==> src/rtl/ms_stopwatch.sv <==
// ms_stopwatch: millisecond stopwatch with saturation and an optional BCD mirror.
//
// A start pulse opens a measurement. A free-running cycle counter divides clk
// down to millisecond ticks, and each tick advances elapsed_ms. The measurement
// ends on a stop pulse or when the count saturates at MAX_MS. Results then hold
// in DONE until start, clear or reset.
//
// Parameters:
//   MAX_MS       largest reportable count in ms (at most 9999)
//   CLKS_PER_MS  clk cycles per millisecond (at least 2)
//
// Ports:
//   clk          rising-edge clock
//   reset        synchronous, active-low reset
//   start        single-cycle request to begin a measurement (ignored in RUN)
//   stop         single-cycle request to end a measurement (RUN only)
//   clear        synchronous return to IDLE with zeroed results
//   elapsed_ms   elapsed milliseconds, binary
//   elapsed_bcd  elapsed milliseconds as 4 BCD digits, [15:12] = thousands
//   running      high while in RUN
//   valid        high while in DONE
//   overflow     high in DONE when the count saturated at MAX_MS
//
// Build option: define STOPWATCH_BCD_EN to keep elapsed_bcd as a BCD counter.
// Without it, elapsed_bcd is tied to zero and no BCD logic is built.
//
// state | meaning
// IDLE  | no measurement; all outputs zero
// RUN   | counting clk cycles and milliseconds
// DONE  | measurement finished; results frozen

module ms_stopwatch #(
    parameter int MAX_MS      = 9999,
    parameter int CLKS_PER_MS = 50000
) (
    input  logic                         clk,
    input  logic                         reset,
    input  logic                         start,
    input  logic                         stop,
    input  logic                         clear,
    output logic [$clog2(MAX_MS+1)-1:0]  elapsed_ms,
    output logic [15:0]                  elapsed_bcd,
    output logic                         running,
    output logic                         valid,
    output logic                         overflow
);

    localparam int W  = $clog2(MAX_MS + 1);
    localparam int CW = $clog2(CLKS_PER_MS);
    localparam logic [CW-1:0] CNT_LAST = CW'(CLKS_PER_MS - 1);
    localparam logic [W-1:0]  MS_MAX   = W'(MAX_MS);

    typedef enum logic [1:0] {IDLE, RUN, DONE} state_t;

    state_t          state;
    logic [CW-1:0]   cyc_cnt;
    logic            tick;
    logic            zero_all;
    logic            bump;

    assign tick = (state == RUN) && (cyc_cnt == CNT_LAST);

    // zero_all covers reset, clear and the start of a new measurement. bump is
    // a tick that still has room to count. Both are shared with the BCD counter
    // so that it moves on exactly the same edges as elapsed_ms.
    assign zero_all = !reset || clear || ((state != RUN) && start);
    assign bump     = tick && (elapsed_ms != MS_MAX);

    always_ff @(posedge clk) begin
        if (!reset || clear) begin
            state      <= IDLE;
            cyc_cnt    <= '0;
            elapsed_ms <= '0;
            running    <= 1'b0;
            valid      <= 1'b0;
            overflow   <= 1'b0;
        end else begin
            case (state)
                IDLE, DONE: begin
                    if (start) begin
                        state      <= RUN;
                        cyc_cnt    <= '0;
                        elapsed_ms <= '0;
                        running    <= 1'b1;
                        valid      <= 1'b0;
                        overflow   <= 1'b0;
                    end
                end
                RUN: begin
                    if (tick) begin
                        cyc_cnt <= '0;
                        if (bump) begin
                            elapsed_ms <= elapsed_ms + W'(1);
                        end else begin
                            overflow <= 1'b1;
                        end
                    end else begin
                        cyc_cnt <= cyc_cnt + CW'(1);
                    end
                    // A stop on a tick edge still takes that tick's
                    // increment (or saturation) above before freezing.
                    if (stop || (tick && !bump)) begin
                        state   <= DONE;
                        running <= 1'b0;
                        valid   <= 1'b1;
                    end
                end
                default: begin
                    state   <= IDLE;
                    running <= 1'b0;
                    valid   <= 1'b0;
                end
            endcase
        end
    end

`ifdef STOPWATCH_BCD_EN
    logic [15:0] bcd_next;

    // Ripple a decimal carry through the digits. The thousands digit never
    // wraps, because no increment happens at MAX_MS and MAX_MS is at most 9999.
    always_comb begin
        bcd_next = elapsed_bcd;
        if (elapsed_bcd[3:0] != 4'd9) begin
            bcd_next[3:0] = elapsed_bcd[3:0] + 4'd1;
        end else begin
            bcd_next[3:0] = 4'd0;
            if (elapsed_bcd[7:4] != 4'd9) begin
                bcd_next[7:4] = elapsed_bcd[7:4] + 4'd1;
            end else begin
                bcd_next[7:4] = 4'd0;
                if (elapsed_bcd[11:8] != 4'd9) begin
                    bcd_next[11:8] = elapsed_bcd[11:8] + 4'd1;
                end else begin
                    bcd_next[11:8]  = 4'd0;
                    bcd_next[15:12] = elapsed_bcd[15:12] + 4'd1;
                end
            end
        end
    end

    always_ff @(posedge clk) begin
        if (zero_all) begin
            elapsed_bcd <= 16'h0000;
        end else if (bump) begin
            elapsed_bcd <= bcd_next;
        end
    end
`else
    logic unused_bcd;
    assign unused_bcd  = zero_all;
    assign elapsed_bcd = 16'h0000;
`endif

endmodule
==> config.mk <==
export PLATFORM = asap7
export DESIGN_NAME = ms_stopwatch
export DESIGN_NICKNAME = d
export VERILOG_FILES = /design/src/rtl/ms_stopwatch.sv
export SDC_FILE = /design/constraint.sdc
export NUM_CORES = 1
export LEC_CHECK = 0
export BUFFER_PORTS_ARGS = -buffer_cell BUFx4_ASAP7_75t_R
export CORE_MARGIN = 2.5
export CORE_UTILIZATION = 62
export CORNER = TC
export CTS_CLUSTER_SIZE = 30
export DETAILED_ROUTE_END_ITERATION = 16
export GPL_TIMING_DRIVEN = 0
export HOLD_SLACK_MARGIN = 10.0
export PLACE_DENSITY = 0.86
export SETUP_SLACK_MARGIN = 2.0
export SYNTH_ARGS = -nofsm -noshare
export SYNTH_HDL_FRONTEND = slang
export SYNTH_SLANG_ARGS = --single-unit
export TNS_END_PERCENT = 30
==> constraint.sdc <==
# times in ps, capacitances in fF
create_clock -name clk -period 470 [get_ports clk]
set_input_delay 23.5 -clock clk [delete_from_list [all_inputs] [get_ports clk]]
set_output_delay 23.5 -clock clk [all_outputs]
set_load 0.5 [all_outputs]
Word level (Yosys, flattened, before mapping):

Cells that the tools add are included.

* output and inout port bits: 33
* logic and storage cells: 50
* register bits: 35
* input port bits: 5

* $add $sub $neg: 2
* muxes and demuxes: 19
* equality and inequality tests: 9
* reduce and logical (&&, ||, !) cells: 14

Operators by type and width (number)
* 2-to-1 mux 14 bit: 3
* 2-to-1 mux 16 bit: 2
* case mux 16 bit (2 select lines): 1
* case mux 14 bit (2 select lines): 1
* adder 16 x 1 -> 16 bit (second input constant): 1
* equality test 16 bit (second input constant): 1
* adder 14 x 1 -> 14 bit (second input constant): 1
* != test 14 bit (second input constant): 1
* != test 2 bit (second input constant): 4
* AND reduction 4 bit: 2
* 2-to-1 mux 1 bit: 6
* case mux 1 bit (2 select lines): 3
* 2-to-1 mux 2 bit: 2
* case mux 2 bit (2 select lines): 1
* AND reduction 2 bit: 2
* logical AND 1 bit: 3
* equality test 2 x 1 -> 1 bit (second input constant): 1
* equality test 2 bit (second input constant): 1
* zero test 1 bit: 2
* zero test 2 bit: 1
* logical OR 1 bit: 2
* != test 2 x 1 -> 1 bit (second input constant): 1
* nonzero test 2 bit: 1
* OR reduction 2 bit: 1

Logic depth before layout (Yosys ltp):

* depth in word-level cells: 8
* gate-level depth with buffers: 7
* depth with buffers taken out: 5

Worst setup path before layout:

Ideal clock, no wire load.

* path kind: reg-to-reg
* start point: register cyc_cnt[0]
* end point: register elapsed_ms[3]
* setup slack: 187.8 ps
* stages on the path, launching flop included: 7
* required time: 449.9 ps
* path buffers: 1
* period minus slack after synthesis: 282.2 ps
* arrival time: 262.1 ps
* setup time: 20.1 ps
* cell sequence: DFFHQNx1 > OR4x2 > INVx1 > AND5x1 > BUFx2 > AND2x2 > OA211x2

* longest elaborated chain between the ends: 5
* elaborated cells on any way between the ends: 6
* classes of those cells: eq/ne: 3; reduce/logical: 3

Ends and longest elaborated chain
* start: declaration: line 56 `logic [CW-1:0] cyc_cnt;`
* start signal: assignment: line 98 `cyc_cnt <= cyc_cnt + CW'(1);`
* equality test 16 bit (*): line 61 `assign tick = (state == RUN) && (cyc_cnt == CNT_LAST);`
* logical AND 1 bit (*): line 61
* logical AND 1 bit: line 67 `assign bump = tick && (elapsed_ms != MS_MAX);`
* != test 2 bit (no source line)
* AND reduction 4 bit (no source line) (*)
* end signal: assignment: line 93 `elapsed_ms <= elapsed_ms + W'(1);`
* end: declaration: line 41 `output logic [$clog2(MAX_MS+1)-1:0] elapsed_ms,`

Mark *: on every way between the ends. The rest lies on a longest branch, timed or not.
A chain may end at the register's enable or synchronous reset.

Worst setup path in the final report:

Ends and elaborated chain as after synthesis.

==> flow_summary.yaml <==
clock_network:
  clk_path_buf_depth: 2
  ctsResizeCount: 0
  path_clk_slew_ps: 34
  root_buffer: "BUFx2"
  clk-insertion-delay-late_ps: 53
  htree_levels: 2
  cts_tree: "done"
  cts_buffers: 5
  cts_setup_buffers: 0
  cts.sinks: 33
  cts_hold_buf: 3
layout:
  final_util_pct: 75.0
  n_antenna_cell: 0
  fillCellCount: 263
  nets: 330
  stdcell_count: 378
  layout.area.seq_um2: 9.62
  layout_commonest_cell: "INVx1"
  mostFrequentLayoutCells: "INVx1 (34), DFFHQNx1 (33), BUFx2 (32), BUFx4 (21)"
  drive_above_1_share_pct: 38.3
  syn_to_final_growth_pct: 16.6
  multiInputGateArea_um2: 18.9
global_routing:
  track_usage_pct: 5.78
  grt_pass1_vias: 2414
  grt_pass1_wl_um: 1150
  grt_remaining_overflow: 0
  grt_max_degree: 11
critical_path:
  crit_family: "simple AND/OR/NAND/NOR gates"
  critical_path_depth: 6
  cpPeakStageDelay_ps: 76
  crit_type: "reg2reg"
  r2r_cells: 6
  reg2reg_setup_slack_ps: 157
  end_kind: "flip-flop"
  critPathMaxFanout: 10
  startpoint: "cyc_cnt[0]"
  crit_slowest_cell: "DFFHQNx1"
  r2r-start: "cyc_cnt[0]"
  critPathRequiredTime_ps: 512
  worstPathCellList: "OR4x2, INVx1, AND5x1, BUFx2, AND2x2, OA211x2"
  start_kind: "flip-flop"
  crit_arrival_ps: 354
  endpoint: "elapsed_ms[3]"
  critPathBufInv: 2
  r2r-end: "elapsed_ms[3]"
timing:
  slew_viol_final: 0
  hold_violations: 0
  setup_tns_ps: 0
  setup_viol: 0
  finalHoldWorstSlack_ps: 21.1
  period_share_pct: 66.5
  max_clock_freq_mhz: 3200
  skew_ps: 5.22
  fin_ws_ps: 157
  maxSlewHeadroom_pct: 62.3
  fin_crit_ps: 313
  grt_setup_unrepaired: "no"
  worstMarginPinSlew_ps: 121
synthesis:
  yosysSeqAreaShare_pct: 29.7
  synth_top_area_share_pct: 29.7
  netlist_area_um2: 32.4
  synth_warnings: 1
  synth_cells: 279
  avgSynthCellArea_um2: 0.116
  ys_seq_elements: 33
  synth_area_leaders: "DFFHQNx1 (30%), OA211x2 (6.5%), OA21x2 (6.0%), BUFx2 (5.2%), AND3x1 (5.1%)"
  synth_cell_type_count: 32
  yosysTopAreaCell: "DFFHQNx1"
status:
  status: "finished, final reports clean"
routing:
  ant_nets: 0
  drt_wl_total_um: 720
  drtIter0Drc: 99
  first_pass_iters: 4
  dr_wl_m3_um: 337
  wl_m2_um: 252
  post_drt_wl_per_cell_um: 1.90
  remaining_drc_errors: 0
  wl_m4_um: 104
  vias: 2666
  vias_per_cell: 7.05
flow_run:
  drv_cap: 0
power_and_ir_drop:
  p_leak_nw: 37.4
  p_per_area_nw_per_um2: 4150
  peakVddDrop_mv: 1.37
place:
  place_ws_ps: 164
  portBuffers: 21
  gp_congestion: 0.541
  dpl.cell_count: 367
  hpwl_um: 548
floorplanning:
  start_util_pct: 64.3
  num_rows: 26
  dieHeight_um: 12.2
  fp.coreArea_um2: 50.4
  ios: 38
  dieArea_um2: 150
  chipWidth_um: 12.2
hold_path:
  hp-class: "in2reg"
## kinds of logic after synthesis
family / count (synthesis) / synth area share [%]
AOI/OAI and AO/OA: 74 / 26.4
xor gates and xnor gates: 1 / 0.494
buffers and inverters: 64 / 11.9
DFF: 33 / 29.7
other: 1 / 0.135
and+or+nand+nor: 106 / 31.4
## cell type report
type | count | area share [%]
buffer | 29 | 6.13
multi-input combinational | 181 | 50.0
clock buffer | 8 | 2.24
timing repair buffer | 24 | 6.25
tap | 52 | 4.01
inverter | 35 | 4.09
tie | 16 | 1.85
sequential | 33 | 25.4
## registers in the layout (all words and copies together) (netlist names)
signal      count
cyc_cnt        16
elapsed_ms     14
overflow        1
state           2
## how the worst min path moves through the flow
stage / startpoint / endpoint / slack [ps] / cells past startpoint
2_1_floorplan: stop / state[0] / 28 / 1
3_3_place_gp: stop / state[0] / 53 / 2
3_5_place_dp: stop / state[0] / 52 / 2
4_1_cts: start / overflow / 20 / 4
5_1_grt: start / overflow / 19 / 4
6_report: start / overflow / 21 / 4
## worst reg2reg max path: cells and delay by family, from the launching register on
kind / cells / stage delay [ps]
AOI/OAI and AO/OA: 1 / 25
buffers and inverters: 2 / 62
DFF: 1 / 76
and+or+nand+nor: 3 / 137
## report_power, final
| group | total, W | switching [W] | internal, W |
|---|---|---|---|
| Sequential | 0.0000830 | 0.000000332 | 0.0000826 |
| Combinational | 0.0000141 | 0.00000796 | 0.00000614 |
| Clock | 0.0000597 | 0.0000291 | 0.0000306 |
## synth_stat cells (all sizes together)
master,instances
NOR3,3
NOR2,15
AND5,3
INV,35
OR2,6
NAND2,11
OR5,3
AND4,13
AOI221,1
AO221,1
TIELO,1
AND3,19
OR4,17
AO32,2
AO21,16
BUF,29
XNOR2,1
AOI211,4
AND2,6
DFFHQN,33
AOI21,7
OAI21,4
OA211,18
OA31,2
OR3,10
OA21,19
## through the flow
| stage | area [µm²] | total power, W |
|---|---|---|
| after floorplan | 33.1 | 0.0000973 |
| after global placement | 36.8 | 0.000100 |
| after detailed placement | 36.8 | 0.000100 |
| after CTS | 37.8 | 0.000157 |
| after global routing | 37.8 | 0.000161 |
| final | 37.8 | 0.000157 |
## per-layer routing
metal  up-vias  track usage, %  share of wire [%]
M1        1063               -                  -
M2        1350            12.2                 35
M3         217            11.4                 47
M4          36            3.30                 14
M5           0            1.22                3.5
M6           0               0                  0
M7           -               0                  0
No activity file was read; power rests on OpenSTA's default activity.
